$ cat src/rtl/display_scanner.sv
// Multiplexed-display scan engine: time-slices the segment bus across NUM_DIGITS digits
// with a blanking gap per slot. Define DISPLAY_SCANNER_PWM_EN to build PWM brightness.
module display_scanner #(
    parameter int NUM_DIGITS   = 4,
    parameter int DWELL_CYCLES = 500_000,
    parameter int BLANK_CYCLES = 1_000,
    localparam int SEL_W       = $clog2(NUM_DIGITS)
) (
    input  logic                  CLK,
    input  logic                  RST,
    input  logic                  EN,
    input  logic [NUM_DIGITS-1:0] DIGIT_MASK,
    input  logic [3:0]            BRIGHT,
    output logic [SEL_W-1:0]      SEL,
    output logic [NUM_DIGITS-1:0] DIG_EN,
    output logic                  BLANK,
    output logic                  FRAME_TICK
);

    localparam int CNT_W = $clog2(DWELL_CYCLES);

    localparam logic [1:0] S_IDLE = 2'd0;
    localparam logic [1:0] S_GAP  = 2'd1;
    localparam logic [1:0] S_ON   = 2'd2;

    logic [1:0]            r_state;
    logic [CNT_W-1:0]      r_cnt;
    logic [SEL_W-1:0]      r_sel;
    logic [NUM_DIGITS-1:0] r_dig_en;
    logic                  r_blank;
    logic                  r_frame;

    logic [SEL_W-1:0]      w_lowest;
    logic [SEL_W-1:0]      w_above;
    logic                  w_has_above;
    logic [SEL_W-1:0]      w_next_idx;
    logic [1:0]            w_state_nxt;
    logic [CNT_W-1:0]      w_cnt_nxt;
    logic [SEL_W-1:0]      w_sel_nxt;
    logic                  w_frame_nxt;
    logic                  w_lit_nxt;
    logic [NUM_DIGITS-1:0] w_dig_nxt;

    // Lowest set mask bit, and the nearest set bit strictly above the current index.
    always_comb begin
        w_lowest    = '0;
        w_above     = '0;
        w_has_above = 1'b0;
        for (int i = NUM_DIGITS - 1; i >= 0; i--) begin
            if (DIGIT_MASK[i]) begin
                w_lowest = SEL_W'(i);
            end
            if (DIGIT_MASK[i] && (i > int'(r_sel))) begin
                w_above     = SEL_W'(i);
                w_has_above = 1'b1;
            end
        end
        w_next_idx = w_has_above ? w_above : w_lowest;
    end

    // Outputs are registered from next-state values so they line up with the state.
    always_comb begin
        w_state_nxt = r_state;
        w_cnt_nxt   = r_cnt;
        w_sel_nxt   = r_sel;
        w_frame_nxt = 1'b0;
        if (!EN) begin
            w_state_nxt = S_IDLE;
            w_cnt_nxt   = '0;
            w_sel_nxt   = '0;
        end else begin
            case (r_state)
                S_IDLE: begin
                    w_cnt_nxt = '0;
                    w_sel_nxt = '0;
                    if (DIGIT_MASK != '0) begin
                        w_state_nxt = S_GAP;
                        w_sel_nxt   = w_lowest;
                    end
                end
                S_GAP: begin
                    w_cnt_nxt = r_cnt + CNT_W'(1);
                    if (r_cnt == CNT_W'(BLANK_CYCLES - 1)) begin
                        w_state_nxt = S_ON;
                    end
                end
                S_ON: begin
                    if (r_cnt == CNT_W'(DWELL_CYCLES - 1)) begin
                        w_cnt_nxt = '0;
                        if (DIGIT_MASK == '0) begin
                            w_state_nxt = S_IDLE;
                            w_sel_nxt   = '0;
                        end else begin
                            w_state_nxt = S_GAP;
                            w_sel_nxt   = w_next_idx;
                            w_frame_nxt = (w_next_idx <= r_sel);
                        end
                    end else begin
                        w_cnt_nxt = r_cnt + CNT_W'(1);
                    end
                end
                default: begin
                    w_state_nxt = S_IDLE;
                    w_cnt_nxt   = '0;
                    w_sel_nxt   = '0;
                end
            endcase
        end
    end

`ifdef DISPLAY_SCANNER_PWM_EN
    logic [3:0] r_pwm;
    logic [3:0] w_pwm_nxt;

    always_comb begin
        w_pwm_nxt = 4'd0;
        if ((w_state_nxt == S_ON) && (r_state == S_ON)) begin
            w_pwm_nxt = r_pwm + 4'd1;
        end
        w_lit_nxt = (w_pwm_nxt <= BRIGHT);
    end

    always_ff @(posedge CLK) begin
        if (RST) begin
            r_pwm <= 4'd0;
        end else begin
            r_pwm <= w_pwm_nxt;
        end
    end
`else
    logic w_unused_bright;
    assign w_unused_bright = ^BRIGHT;
    assign w_lit_nxt       = 1'b1;
`endif

    assign w_dig_nxt = ((w_state_nxt == S_ON) && w_lit_nxt) ?
                       (NUM_DIGITS'(1) << w_sel_nxt) : '0;

    always_ff @(posedge CLK) begin
        if (RST) begin
            r_state  <= S_IDLE;
            r_cnt    <= '0;
            r_sel    <= '0;
            r_dig_en <= '0;
            r_blank  <= 1'b1;
            r_frame  <= 1'b0;
        end else begin
            r_state  <= w_state_nxt;
            r_cnt    <= w_cnt_nxt;
            r_sel    <= w_sel_nxt;
            r_dig_en <= w_dig_nxt;
            r_blank  <= (w_dig_nxt == '0);
            r_frame  <= w_frame_nxt;
        end
    end

    assign SEL        = r_sel;
    assign DIG_EN     = r_dig_en;
    assign BLANK      = r_blank;
    assign FRAME_TICK = r_frame;

endmodule

$ cat config.mk
export PLATFORM = ihp-sg13g2
export DESIGN_NAME = display_scanner
export DESIGN_NICKNAME = d
export VERILOG_FILES = /design/src/rtl/display_scanner.sv
export SDC_FILE = /design/constraint.sdc
export NUM_CORES = 1
export LEC_CHECK = 0
export BUFFER_PORTS_ARGS = -buffer_cell sg13g2_buf_2
export CORE_MARGIN = 30
export CORE_UTILIZATION = 56
export CTS_CLUSTER_DIAMETER = 150
export CTS_CLUSTER_SIZE = 8
export DETAILED_ROUTE_END_ITERATION = 8
export PLACE_DENSITY = 0.82
export SLEW_MARGIN = 40
export SYNTH_ARGS = -nofsm -noshare
export SYNTH_HDL_FRONTEND = slang
export SYNTH_SLANG_ARGS = --single-unit
export TNS_END_PERCENT = 30
$ cat constraint.sdc
create_clock -name CLK -period 1.6 [get_ports CLK]
set_clock_uncertainty 0.15 [all_clocks]
set_input_delay 0.48 -clock CLK [delete_from_list [all_inputs] [get_ports CLK]]
set_output_delay 0.48 -clock CLK [all_outputs]
set_load 0.05 [all_outputs]
$ cat ihp-sg13g2_excerpts/config.mk
# Some lines of ihp-sg13g2/config.mk
# A value set with ?= is a default, which the design's own settings replace.
export DONT_USE_CELLS += \
sg13g2_lgcp_1 \
sg13g2_sighold \
sg13g2_slgcp_1 \
sg13g2_dfrbp_2
export CORE_MARGIN ?= 17.5
export PLACE_DENSITY ?= 0.65
export MIN_ROUTING_LAYER    ?= Metal2
export MAX_ROUTING_LAYER    ?= Metal5
$ cat ihp-sg13g2_excerpts/tech.lef
# Some lines of ihp-sg13g2/lef/sg13g2_tech.lef
LAYER Metal2
  TYPE ROUTING ;
  DIRECTION VERTICAL ;
  PITCH 0.48 ;
  WIDTH 0.20 ;
END Metal2
LAYER Metal3
  TYPE ROUTING ;
  DIRECTION HORIZONTAL ;
  PITCH 0.42 ;
  WIDTH 0.20 ;
END Metal3
LAYER Metal4
  TYPE ROUTING ;
  DIRECTION VERTICAL ;
  PITCH 0.48 ;
  WIDTH 0.20 ;
END Metal4
LAYER Metal5
  TYPE ROUTING ;
  DIRECTION HORIZONTAL ;
  PITCH 0.42 ;
  WIDTH 0.20 ;
END Metal5
# Some lines of ihp-sg13g2/lef/sg13g2_stdcell.lef
SITE CoreSite
  CLASS CORE ;
  SIZE 0.48 BY 3.78 ;
END CoreSite
$ cat ihp-sg13g2_excerpts/setRC.tcl
# Some lines of ihp-sg13g2/setRC.tcl
# kohm/um and pF/um, for estimates until the routed wires are extracted.
set_layer_rc -layer Metal2 -resistance 2.53519E-03 -capacitance 1.69121E-04
set_layer_rc -layer Metal3 -resistance 1.54329E-03 -capacitance 1.82832E-04
set_layer_rc -layer Metal4 -resistance 6.31424E-04 -capacitance 1.66454E-04
set_layer_rc -layer Metal5 -resistance 6.84051E-04 -capacitance 8.57431E-05
set_wire_rc -signal -resistance 2.07259E-03 -capacitance 1.73072E-04
set_wire_rc -clock -resistance 2.48603E-03 -capacitance 1.44812E-04
$ cat ihp-sg13g2_excerpts/cells.lib
/* An excerpt, not the whole library; the values are those that the flow read. Cells: for some kinds
   of gate, the type with the most total area after synthesis of run 1. Some cells of the worst
   setup path after layout of run 1 are included. Delay tables are given for some arcs of that path,
   cut to the rows and columns near its slews and loads. The other tables are samples, cut to their
   first index points. Everything else is left out. */
/* ihp-sg13g2/lib/sg13g2_stdcell_typ_1p20V_25C.lib */
library (sg13g2_stdcell_typ_1p20V_25C) {
  delay_model : table_lookup;
  capacitive_load_unit (1,pf);
  leakage_power_unit : "1pW";
  time_unit : "1ns";
  voltage_unit : "1V";
  input_threshold_pct_fall : 50;
  input_threshold_pct_rise : 50;
  nom_temperature : 25;
  nom_voltage : 1.2;
  output_threshold_pct_fall : 50;
  output_threshold_pct_rise : 50;
  slew_lower_threshold_pct_fall : 20;
  slew_lower_threshold_pct_rise : 20;
  slew_upper_threshold_pct_fall : 80;
  slew_upper_threshold_pct_rise : 80;
  operating_conditions (sg13g2_stdcell_typ_1p20V_25C) {
    process : 1;
    temperature : 25;
    voltage : 1.2;
  }
  power_lut_template (POWER_7x7ds1) {
    variable_1 : input_transition_time;
    variable_2 : total_output_net_capacitance;
  }
  lu_table_template (TIMING_DELAY_7x7ds1) {
    variable_1 : input_net_transition;
    variable_2 : total_output_net_capacitance;
  }
  power_lut_template (passive_POWER_7x1ds1) {
    variable_1 : input_transition_time;
  }
  cell (sg13g2_and3_1) {
    area : 12.7008;
    pin (X) {
      direction : "output";
      function : "(A*B*C)";
      timing () {
        related_pin : "A";
        timing_sense : positive_unate;
        timing_type : combinational;
        cell_rise (TIMING_DELAY_7x7ds1) {
          index_1 ("0.0186, 0.0966");
          index_2 ("0.001, 0.0234");
          values ( \
            "0.0899004, 0.165508", \
            "0.1217, 0.197818" \
          );
        }
      }
    }
    pin (A) {
      direction : "input";
      capacitance : 0.00253572;
      rise_capacitance : 0.0025286;
      fall_capacitance : 0.00254283;
    }
    pin (B) {
      direction : "input";
      capacitance : 0.00251441;
      rise_capacitance : 0.00255653;
      fall_capacitance : 0.00247229;
    }
    pin (C) {
      direction : "input";
      capacitance : 0.00252248;
      rise_capacitance : 0.00257661;
      fall_capacitance : 0.00246835;
    }
  }
  cell (sg13g2_buf_1) {
    area : 7.2576;
    pin (X) {
      direction : "output";
      function : "A";
      timing () {
        related_pin : "A";
        timing_sense : positive_unate;
        timing_type : combinational;
        cell_fall (TIMING_DELAY_7x7ds1) {
          index_1 ("0.0186, 0.0966");
          index_2 ("0.001, 0.0234");
          values ( \
            "0.0526983, 0.107891", \
            "0.0854813, 0.142136" \
          );
        }
      }
    }
    pin (A) {
      direction : "input";
      capacitance : 0.00226339;
      rise_capacitance : 0.00229273;
      fall_capacitance : 0.00223405;
    }
  }
  cell (sg13g2_dfrbpq_1) {
    area : 48.9888;
    cell_leakage_power : 510.516;
    pin (Q) {
      direction : "output";
      function : "IQ";
      timing () {
        related_pin : "CLK";
        timing_sense : non_unate;
        timing_type : rising_edge;
        cell_rise (TIMING_DELAY_7x7ds1) {
          index_1 ("0.0186, 0.0966");
          index_2 ("0.001, 0.0234");
          values ( \
            "0.156312, 0.221556", \
            "0.193883, 0.259702" \
          );
        }
      }
    }
    pin (CLK) {
      direction : "input";
      capacitance : 0.00276968;
      rise_capacitance : 0.00296935;
      fall_capacitance : 0.00253673;
      internal_power () {
        rise_power (passive_POWER_7x1ds1) {
          index_1 ("0.0186, 0.0966, 0.174");
          values ( \
            "0.0110468, 0.0106605, 0.0106869" \
          );
        }
      }
    }
    pin (D) {
      direction : "input";
      capacitance : 0.00141962;
      rise_capacitance : 0.00140953;
      fall_capacitance : 0.00142972;
    }
    pin (RESET_B) {
      direction : "input";
      capacitance : 0.00508666;
      rise_capacitance : 0.00509659;
      fall_capacitance : 0.00507838;
    }
    ff (IQ,IQN) {
      clear : "RESET_B'";
      clocked_on : "CLK";
      next_state : "D";
    }
  }
  cell (sg13g2_nand2_1) {
    area : 7.2576;
    cell_leakage_power : 81.2456;
    pin (Y) {
      direction : "output";
      function : "!(A*B)";
      timing () {
        related_pin : "A";
        timing_sense : negative_unate;
        timing_type : combinational;
        cell_fall (TIMING_DELAY_7x7ds1) {
          index_1 ("0.0186, 0.0966, 0.174");
          index_2 ("0.001, 0.0234, 0.039");
          values ( \
            "0.0301493, 0.124142, 0.187883", \
            "0.0529312, 0.165599, 0.230177", \
            "0.0657727, 0.201198, 0.27019" \
          );
        }
      }
    }
    pin (A) {
      direction : "input";
      capacitance : 0.00288593;
      rise_capacitance : 0.00292764;
      fall_capacitance : 0.00284422;
    }
    pin (B) {
      direction : "input";
      capacitance : 0.00297812;
      rise_capacitance : 0.00309603;
      fall_capacitance : 0.0028602;
    }
  }
  cell (sg13g2_nor2_1) {
    area : 7.2576;
    cell_leakage_power : 82.9235;
    pin (Y) {
      direction : "output";
      function : "!(A+B)";
      internal_power () {
        related_pin : "B";
        rise_power (POWER_7x7ds1) {
          index_1 ("0.0186, 0.0966, 0.174");
          index_2 ("0.001, 0.0234, 0.039");
          values ( \
            "0.00214703, 0.00254861, 0.00255102", \
            "0.00206685, 0.00230515, 0.00233929", \
            "0.00221496, 0.00228389, 0.00230219" \
          );
        }
      }
    }
    pin (A) {
      direction : "input";
      capacitance : 0.00304068;
      rise_capacitance : 0.00301218;
      fall_capacitance : 0.00306918;
    }
    pin (B) {
      direction : "input";
      capacitance : 0.00291906;
      rise_capacitance : 0.00299277;
      fall_capacitance : 0.00284534;
    }
  }
  cell (sg13g2_or4_1) {
    area : 14.5152;
    pin (X) {
      direction : "output";
      function : "(A+B+C+D)";
      timing () {
        related_pin : "A";
        timing_sense : positive_unate;
        timing_type : combinational;
        cell_fall (TIMING_DELAY_7x7ds1) {
          index_1 ("0.0186, 0.0966");
          index_2 ("0.001, 0.0234");
          values ( \
            "0.186325, 0.273292", \
            "0.21251, 0.299456" \
          );
        }
      }
    }
    pin (A) {
      direction : "input";
      capacitance : 0.00258785;
      rise_capacitance : 0.00260102;
      fall_capacitance : 0.00257468;
    }
    pin (B) {
      direction : "input";
      capacitance : 0.00249715;
      rise_capacitance : 0.00253225;
      fall_capacitance : 0.00246206;
    }
    pin (C) {
      direction : "input";
      capacitance : 0.00246439;
      rise_capacitance : 0.00251537;
      fall_capacitance : 0.00241342;
    }
    pin (D) {
      direction : "input";
      capacitance : 0.00238229;
      rise_capacitance : 0.00248657;
      fall_capacitance : 0.00227801;
    }
  }
  cell (sg13g2_xor2_1) {
    area : 14.5152;
    cell_leakage_power : 184.817;
    pin (X) {
      direction : "output";
      function : "(A^B)";
    }
    pin (A) {
      direction : "input";
      capacitance : 0.00574527;
      rise_capacitance : 0.00581365;
      fall_capacitance : 0.00567688;
    }
    pin (B) {
      direction : "input";
      capacitance : 0.00513561;
      rise_capacitance : 0.00521677;
      fall_capacitance : 0.00505445;
    }
  }
}
# Word level (Yosys, flattened, before mapping)
# Cells that the tools add are included.
[op_classes]
add_sub_neg = 1
multipliers = 0
div = 0
n_lt_le_gt_ge = 4
n_eq_ne = 5
shift = 1
muxes = 25
bitwise_logic = 3
reduce_logical = 9
[op_table]
columns = ["operator", "n"]
rows = [
  ["19-bit one-hot mux with 2 select lines", 1],
  ["2-bit two-way mux", 16],
  ["19-bit by 1-bit adder with 19-bit output, second input constant", 1],
  ["19-bit by 10-bit equality test with 1-bit output, second input constant", 1],
  ["19-bit equality test, second input constant", 1],
  ["19-bit two-way mux", 1],
  ["2-bit one-hot mux with 3 select lines", 2],
  ["4-bit zero test", 2],
  ["5-bit OR reduction", 1],
  ["2-bit equality test, second input constant", 2],
  ["2-bit greater-than comparator, first input constant", 2],
  ["1-bit two-way mux", 4],
  ["4-bit two-way mux", 1],
  ["4-bit nonzero test", 1],
  ["1-bit by 2-bit << shifter with 4-bit output, first input constant", 1],
  ["1-bit logical AND", 3],
  ["1-bit inverter", 3],
  ["2-bit by 1-bit equality test with 1-bit output, second input constant", 1],
  ["1-bit by 2-bit greater-than comparator with 1-bit output, first input constant", 1],
  ["2-bit less-or-equal comparator", 1],
  ["2-bit zero test", 1],
  ["2-bit OR reduction", 1],
]
[totals]
register_bits = 29
latch_bits = 0
mem_bits_rw = 0
rom_bits = 0
input_bits = 11
out_inout_bits = 8
elab_cells = 54
memories = 0

# Logic depth before layout (Yosys ltp)
# Gate-level depths: netlist of run 1.
[depth]
depth_word = 13
ltp_mapped = 8
ltp_nobuf = 7

# Least setup slack after synthesis of run 1
# Ideal clock, no wire load.
[synth_path]
kind = "register to register"
startpoint = "reg r_sel[1] (netlist: SEL[1])"
endpoint = "reg r_dig_en[2] (netlist: DIG_EN[2])"
setup_time_ps = 118
t_arrival_ps = 1160
required_ps = 1332
slack_ps = 171
stages_incl_launch_ff = 8
n_path_buf = 1
synth_period_minus_slack_ps = 1429
path_cell_list = "dfrbpq_1 buf_1 mux2_1 a22oi_1 o21ai_1 mux2_1 a21oi_1 and3_1"
[synth_between]
elab_chain_cells = 12
elab_cells_between_ends = 19
cone_classes = "3 x order compare; 1 x shift; 12 x mux; 3 x reduce/logical"
[synth_lines]
columns = ["element", "line_no", "source"]
rows = [
  ["from (decl)", "28", "logic [SEL_W-1:0] r_sel;"],
  ["from (signal assigned)", "150", "r_sel <= w_sel_nxt;"],
  ["2-bit greater-than comparator", "53", "if (DIGIT_MASK[i] && (i > int'(r_sel))) begin"],
  ["1-bit logical AND", "53", ""],
  ["2-bit two-way mux or 1-bit two-way mux (tied branches) (3 in series)", "53", ""],
  ["2-bit two-way mux", "58", "w_next_idx = w_has_above ? w_above : w_lowest;"],
  ["2-bit two-way mux", "90", "if (DIGIT_MASK == '0) begin"],
  ["2-bit two-way mux", "88", "if (r_cnt == CNT_W'(DWELL_CYCLES - 1)) begin"],
  ["2-bit one-hot mux with 3 select lines (*)", "72", "case (r_state)"],
  ["2-bit two-way mux (*)", "67", "if (!EN) begin"],
  ["1-bit by 2-bit << shifter with 4-bit output (*)", "137", "(NUM_DIGITS'(1) << w_sel_nxt) : '0;"],
  ["4-bit two-way mux (*)", "136", "assign w_dig_nxt = ((w_state_nxt == S_ON) && w_lit_nxt) ?"],
  ["to (signal assigned)", "151", "r_dig_en <= w_dig_nxt;"],
  ["to (decl)", "29", "logic [NUM_DIGITS-1:0] r_dig_en;"],
]
# Every way passes the cells marked *; elsewhere a longest branch is shown, timed or not.
# A chain may end at the register's enable or synchronous reset.

# Final worst setup path of run 1
[layout_path]
startpoint = "reg r_cnt[0]"
endpoint = "reg r_dig_en[0] (netlist: DIG_EN[0])"
[layout_between]
elab_chain_cells = 6
elab_cells_between_ends = 12
cone_classes = "3 x eq/ne; 1 x shift; 8 x mux"
[layout_lines]
columns = ["element", "line_no", "source"]
rows = [
  ["from (decl)", "27", "logic [CNT_W-1:0] r_cnt;"],
  ["from (signal assigned)", "149", "r_cnt <= w_cnt_nxt;"],
  ["19-bit equality test or 19-bit by 10-bit equality test with 1-bit output (tied branches)", "88, 83", ""],
  ["2-bit two-way mux (on tied branches)", "88, 83", ""],
  ["2-bit one-hot mux with 3 select lines", "72", ""],
  ["2-bit two-way mux", "67", ""],
  ["2-bit equality test or 1-bit by 2-bit << shifter with 4-bit output (tied branches)", "136, 137", ""],
  ["4-bit two-way mux (*)", "136", ""],
]
# Marked as above.

# Use of the excerpt's cells after synthesis of run 1
[synth_cells_by_type]
columns = ["lib_cell", "n", "area_um2"]
rows = [
  ["dfrbpq_1", 29, 1420.7],
  ["nor2_1", 25, 181.4],
  ["xor2_1", 10, 145.2],
  ["nand2_1", 15, 108.9],
  ["and3_1", 5, 63.5],
  ["or4_1", 2, 29.0],
  ["buf_1", 3, 21.8],
  ["other types (20)", 79, 829.1],
  ["all cells", 168, 2799.6],
]

# Slew, load and delay along the final worst setup path of run 1
# Extracted parasitics: loads include the wires, and delays are computed at the effective capacitance, not at the whole load.
[layout_path_start]
kind = "register to register"
launch_clk_at_ns = 0.2137
[layout_path_arcs]
columns = ["lib_cell", "arc", "edge_in_out", "wire_delay_in_ns", "in_slew_ns", "load_pF", "cell_delay_ns", "t_out_ns"]
rows = [
  ["dfrbpq_1", "CLK->Q", "rise->rise", 0.0000, 0.0347, 0.0199, 0.2190, 0.4327],
  ["and3_1", "A->X", "rise->rise", 0.0001, 0.0880, 0.0161, 0.1692, 0.6021],
  ["nand2_1", "A->Y", "rise->fall", 0.0002, 0.0813, 0.0099, 0.0919, 0.6942],
  ["buf_1", "A->X", "fall->fall", 0.0001, 0.0752, 0.0105, 0.1002, 0.7945],
  ["or4_1", "A->X", "fall->fall", 0.0001, 0.0423, 0.0106, 0.2314, 1.0260],
  ["a21oi_1", "A1->Y", "fall->rise", 0.0001, 0.0649, 0.0091, 0.1112, 1.1373],
  ["nand2_1", "A->Y", "rise->fall", 0.0001, 0.1013, 0.0173, 0.1367, 1.2741],
  ["nor3_1", "B->Y", "fall->rise", 0.0002, 0.1189, 0.0035, 0.1241, 1.3985],
]
[layout_capture]
t_arrival_ns = 1.3985
required_ns = 1.5277
slack_ns = 0.1292

==> summary.md, run 1 <==
| Metric | Value |
|---|---|
| Status | completed |
| Commonest cells after routing, fill and taps aside | 29 x dfrbpq_1, 29 x tiehi, 25 x nor2_1 |
| Switch share | 14.35% |
| Drt pass-1 iters | 4 |
| Layout cell share with drive strength beyond 1 | 11.89% |
| Syn_area_per_cell | 16.66 um^2 |
| Clk sinks | 29 |
| GRT overflow | 0 |
| Yosys warns | 1 |
| Drt drc | 0 |
| Reg2Reg Depth | 7 |
| Yosys top cell area share | 50.75% |
| Final Hold Fails | 0 |
| WHS Path Cells | 1 |
| Total GRT Usage | 3.670% |
| Hold Path End | r_cnt[0]$_SDFF_PP0_ |
| Fin nets | 237 |
| Pint | 1.208 mW |
| Sequential share of the synthesized area | 50.75% |
| Fin crit period | 1.471 ns |
| NetSw | 202.4 uW |
| Power Dens Cells | 426.5 mW/mm^2 |
| Largest stage delay, worst path | 0.23 ns |
| Clk buf depth | 2 |
| IO Pins | 19 |
| WL/cell | 19.22 um |
| DPL Wire Length | 3507 um |
| Highest-delay cell along the critical path | or4_1 |
| Sequential power share | 69.7% |
| Row count | 18 |
| Rel. slew slack | 89.17% |
| Pins over their fanout limit | 0 |
| Netlist Area Pre-Place | 0.002800 mm^2 |
| Max Fclk | 679.9 MHz |
| DRT iter0 DRCs | 103 |
| Top cells by area, synth | dfrbpq_1 51%, nor2_1 6.5%, xor2_1 5.2% |
| Final Cycle Share | 91.92% |
| # H-tree levels | 3 |
| Die W | 130.7 um |
| Hold Crit Start | r_cnt[0]$_SDFF_PP0_ |
| RSZ-0062 raised after global routing | no |
| Post-route ant nets | 0 |
| CP Launch Type | flop |
| Total negative slack | 0 ns |
| Input/output buffers | 14 |
| Setup-failing EPs final | 0 |
| Max FO, Critical Path | 4 |
| Initial antenna violation count | 0 |
| Hold_ws | 0.1558 ns |
| Measured slew at the worst slew-check pin | 0.2716 ns |
| Root Driver | buf_4 |
| Data arrival, critical path | 1.40 ns |
| Crit path cell chain | and3_1 > nand2_1 > buf_1 > or4_1 > a21oi_1 > nand2_1 > nor3_1 |
| TAP cells | 0 |
| Most frequent CP cell | nand2_1 |
| Die Y | 130.7 um |
| Crit path kind | flop to flop |
| Setup Buffers After CTS | 0 |
| Critical Path RT | 1.53 ns |
| P_leak | 104.4 nW |
| Area of the multi-input gates | 0.001299 mm^2 |
| Largest net degree at the start of global routing | 9 |
| Fin. max-slew vios | 0 |
| Area grow syn2layout | 18.15% |
| Gate power share | 3.6% |
| Synth unique cells | 27 |
| Filler Cell Count | 232 |
| Initial Utilization | 58.71% |
| First-pass GRT wire length | 7092 um |
| Worst setup EP type | flop |
| CTS clk-pin slew, worst paths | 0.03 ns |
| Biggest area consumer among synthesized cells | dfrbpq_1 |
| CORE AREA | 0.004768 mm^2 |
| Final GP Congestion | 0.5117 |
| CTS Buf Count | 9 |
| CTS tree | built |
| Min-Delay Path Class | flop to flop |
| Max_cap viols | 0 |
| Antenna diodes | 0 |
| Via/cell ratio | 5.463 |
| Worst-skew pair later-pin latency | 0.22 ns |
| Crit Reg-Reg Startpoint | r_cnt[0]$_SDFF_PP0_ |
| Syn Inst Count | 168 |
| FF/Latch Area | 0.001421 mm^2 |
| Vias in the first global route | 1243 |
| Worst reg2reg endpoint | DIG_EN[0]$_SDFF_PP0_ |
| Die ar. | 0.01708 mm^2 |
| VDD IR max | 2.217 mV |
| Vias | 1240 |
| Synth Register Bits | 29 |
| FF-to-FF setup slack | 0.13 ns |
| Wirelength, routed | 4362 um |
| Clock Power Share | 26.7% |
==> worst max path at each step <==
| stage | start | endpoint |
|---|---|---|
| 2_1_floorplan | SEL[1]$_SDFF_PP0_ | DIG_EN[2]$_SDFF_PP0_ |
| 3_3_place_gp | DIGIT_MASK[1] | DIG_EN[2]$_SDFF_PP0_ |
| 3_5_place_dp | DIGIT_MASK[1] | DIG_EN[2]$_SDFF_PP0_ |
| 4_1_cts | r_cnt[7]$_SDFF_PP0_ | r_cnt[17]$_SDFF_PP0_ |
| 5_1_grt | r_cnt[6]$_SDFF_PP0_ | r_cnt[17]$_SDFF_PP0_ |
| 6_report | r_cnt[0]$_SDFF_PP0_ | DIG_EN[0]$_SDFF_PP0_ |
==> cell usage after synthesis <==
cell and n:
a21o_1 4, a21oi_1 8, a21oi_2 1, a22oi_1 1, and2_1 1, and3_1 5
and4_1 2, buf_1 3, buf_8 1, dfrbpq_1 29, inv_1 7, mux2_1 2
nand2_1 15, nand2b_1 9, nand3_1 9, nand4_1 3, nor2_1 25, nor2b_1 5
nor3_1 5, nor4_1 3, nor4_2 2, o21ai_1 5, or2_1 3, or4_1 2
tiehi 1, xnor2_1 7, xor2_1 10
==> state kept, by name, summed over array words and instances (netlist names) <==
register and cells:
SEL 2, DIG_EN 4, r_cnt 19, FRAME_TICK 1, BLANK 1, r_state 2
==> per-layer routing <==
metal,routed length (um),track usage [%]
Metal5,0,0
Metal3,1647,5.034
Metal4,170,0.1835
Metal2,2544,10.07
==> timing repair <==
action	4_1_cts	5_1_grt
hold buffers	0	0
gates resized for setup	0	1
endpoints found under the setup margin	0	2
==> power groups by stage <==
stage               registers, mW  logic (mW)  clock network [mW]
detailed placement          0.994      0.0488                   0
global placement            0.994      0.0461                   0
finish                      0.984      0.0505               0.377
floorplan                   0.995      0.0313                   0
CTS                         0.983      0.0491               0.388
global route                0.983      0.0557               0.424
==> through the flow <==
stage                     utilization [%]  worst slack, ns  power, mW  std cells  cell area (um^2)
after floorplan                         -           0.1714      1.026        196              3003
after global placement              66.06           0.1246      1.040        215              3150
after detailed placement            66.06          0.06458      1.043        215              3150
after CTS                           69.14          0.09478      1.421        227              3297
after global routing                69.37          0.01425      1.462        227              3308
final                               69.37           0.1293      1.411        227              3308
==> cells by family after synthesis <==
group	Yosys count	synth area share, %
buf+inv	11	2.981
other cells	1	0.2592
xor+xnor	17	8.814
flops	29	50.75
mux	2	1.296
simple gates	89	28.97
compound gates	19	6.933
==> critical path: cells and delay by family (launching register included) <==
family                 cells  cell delay (ns)
and+or+nand+nor            5             0.75
DFF                        1             0.22
AOI/OAI and AO/OA          1             0.11
buffers and inverters      1             0.10
==> layout make-up <==
cell class                 count  area share, %
clock buffer                   9          3.950
clock inverter                 3         0.4937
inverter                       7          1.152
multi-input combinational    127          39.28
sequential                    29          42.95
tie                           29          6.363
timing repair buffer          23          5.815
Power figures use the tool's default switching activity.
==> run 2: changes to the inputs <==
- CAP_MARGIN: not set -> 15
- CORE_ASPECT_RATIO: not set -> 1.25
==> run 2 against run 1 <==
- flip-flop and latch count unchanged
- setup slack lost 0.063 ns
- final area fell by 0.22%
- sequential share of layout area is 0.094 points higher
- die area is 0.31% higher
- critical path depth stayed put
- critical path type unchanged
- critical endpoint is now DIG_EN[3]$_SDFF_PP0_
==> summary.md, run 2 (synthesis results as in run 1) <==
| Metric | Value |
|---|---|
| Pins over their fanout limit | 0 |
| Layout cell share with drive strength beyond 1 | 11.95% |
| CTS clk-pin slew, worst paths | 0.04 ns |
| Die W | 123.2 um |
| Final Cycle Share | 95.88% |
| Final GP Congestion | 0.5329 |
| Clk buf depth | 2 |
| Crit path kind | flop to flop |
| Finished Cell Area | 0.003300 mm^2 |
| DPL Wire Length | 3550 um |
| Fin nets | 236 |
| Max Fclk | 651.9 MHz |
| GRT overflow | 0 |
| Data arrival, critical path | 1.48 ns |
| Via/cell ratio | 5.442 |
| WL/cell | 19.88 um |
| Critical Path RT | 1.55 ns |
| Status | completed |
| Drt drc | 0 |
| Clk sinks | 29 |
| IO Pins | 19 |
| Commonest cells after routing, fill and taps aside | 29 x dfrbpq_1, 29 x tiehi, 25 x nor2_1 |
| WL Metal2 | 2594 um |
| Total negative slack | 0 ns |
| # H-tree levels | 3 |
| CTS Buf Count | 9 |
| Fin crit period | 1.534 ns |
| CP Launch Type | flop |
| Worst setup EP type | flop |
| Final core occ | 69.43% |
| Most flops, register | r_cnt |
| Root Driver | buf_4 |
| Antenna diodes | 0 |
| Power Dens Cells | 429.6 mW/mm^2 |
| WL Metal3 | 1783 um |
| Max FO, Critical Path | 4 |
| Post-route ant nets | 0 |
| Largest net degree at the start of global routing | 9 |
| Setup Buffers After CTS | 0 |
| Worst-skew pair later-pin latency | 0.22 ns |
| Drt pass-1 iters | 4 |
| Input/output buffers | 14 |
| RSZ-0062 raised after global routing | no |
| Fin. max-slew vios | 0 |
| Dpl cell area | 0.003143 mm^2 |
| VDD IR max | 2.569 mV |
| # resized after CTS | 0 |
| DRT iter0 DRCs | 84 |
| Row count | 20 |
| Metal4 WL | 115 um |
| Total power | 1.418 mW |
| Total GRT Usage | 3.798% |
| CTS tree | built |
| CORE AREA | 0.004754 mm^2 |
| Rel. slew slack | 89.52% |
| Area grow syn2layout | 17.89% |
| CTS Hold Bufs | 0 |
| Vias in the first global route | 1192 |
| Initial Utilization | 58.89% |
| Wirelength, routed | 4492 um |
| Vias | 1230 |
| Final Hold Fails | 0 |
| Die Y | 139.1 um |
| Max_cap viols | 0 |
| First-pass GRT wire length | 7192 um |
| Die ar. | 0.01714 mm^2 |
| Max reg flops | 19 |
| Min-Delay Path Class | flop to flop |
| Initial antenna violation count | 0 |
| Setup-failing EPs final | 0 |
| TAP cells | 0 |
| Measured slew at the worst slew-check pin | 0.2627 ns |
| P_leak | 102.3 nW |
run 2: cell count changes in the layout (fill, tap and decap cells not counted), sizes merged:
cell / previous run / this run
buf: 32 / 31
run 2: worst paths after layout:
| path | endpoint | cells past startpoint | slack, ns | from |
|---|---|---|---|---|
| worst max-delay path | DIG_EN[3]$_SDFF_PP0_ | 7 | 0.07 | r_cnt[3]$_SDFF_PP0_ |
| worst min register to register | r_cnt[0]$_SDFF_PP0_ | 1 | 0.14 | r_cnt[0]$_SDFF_PP0_ |
| worst max register to register | DIG_EN[3]$_SDFF_PP0_ | 7 | 0.07 | r_cnt[3]$_SDFF_PP0_ |
| worst min-delay path | r_cnt[0]$_SDFF_PP0_ | 1 | 0.14 | r_cnt[0]$_SDFF_PP0_ |
run 2: stage by stage:
stage | instances | hold slack [ns] | worst slack (ns)
6_report | 226 | 0.1441 | 0.06596
5_1_grt | 226 | 0.1719 | 0.001530
4_1_cts | 226 | 0.1501 | 0.07010
3_5_place_dp | 214 | 0.1390 | 0.07539
3_3_place_gp | 214 | 0.1354 | 0.1056
2_1_floorplan | 196 | 0.1187 | 0.1714
run 2: cell type report:
class / count / area [um^2]
clock buffers: 9 / 130.6
clock inverters: 3 / 16.33
fillers: 244 / 1453
repair buffers: 22 / 185.1
flip-flops and latches: 29 / 1421
multi-input cells: 127 / 1299
tie cells: 29 / 210.5
inverters: 7 / 38.10
run 2: worst max-delay path, cell delays in order (launching register included):
cell	delay, ns
dfrbpq_1	0.20
or4_1	0.21
nor4_1	0.20
and4_1	0.23
nand2_1	0.08
a21o_1	0.16
inv_1	0.06
and3_1	0.12
run 2: metal layers:
metal | vias up | global-route usage (%) | part of all wire, %
Metal1 | 676 | - | -
Metal2 | 528 | 10.25 | 58
Metal3 | 26 | 5.514 | 40
Metal4 | 0 | 0 | 2.6
Metal5 | - | 0 | 0
run 2: report_power, final:
group	internal (mW)	total, mW	switching (mW)
Sequential	0.980	0.983	0.00291
Combinational	0.0172	0.0498	0.0325
Clock	0.211	0.385	0.174
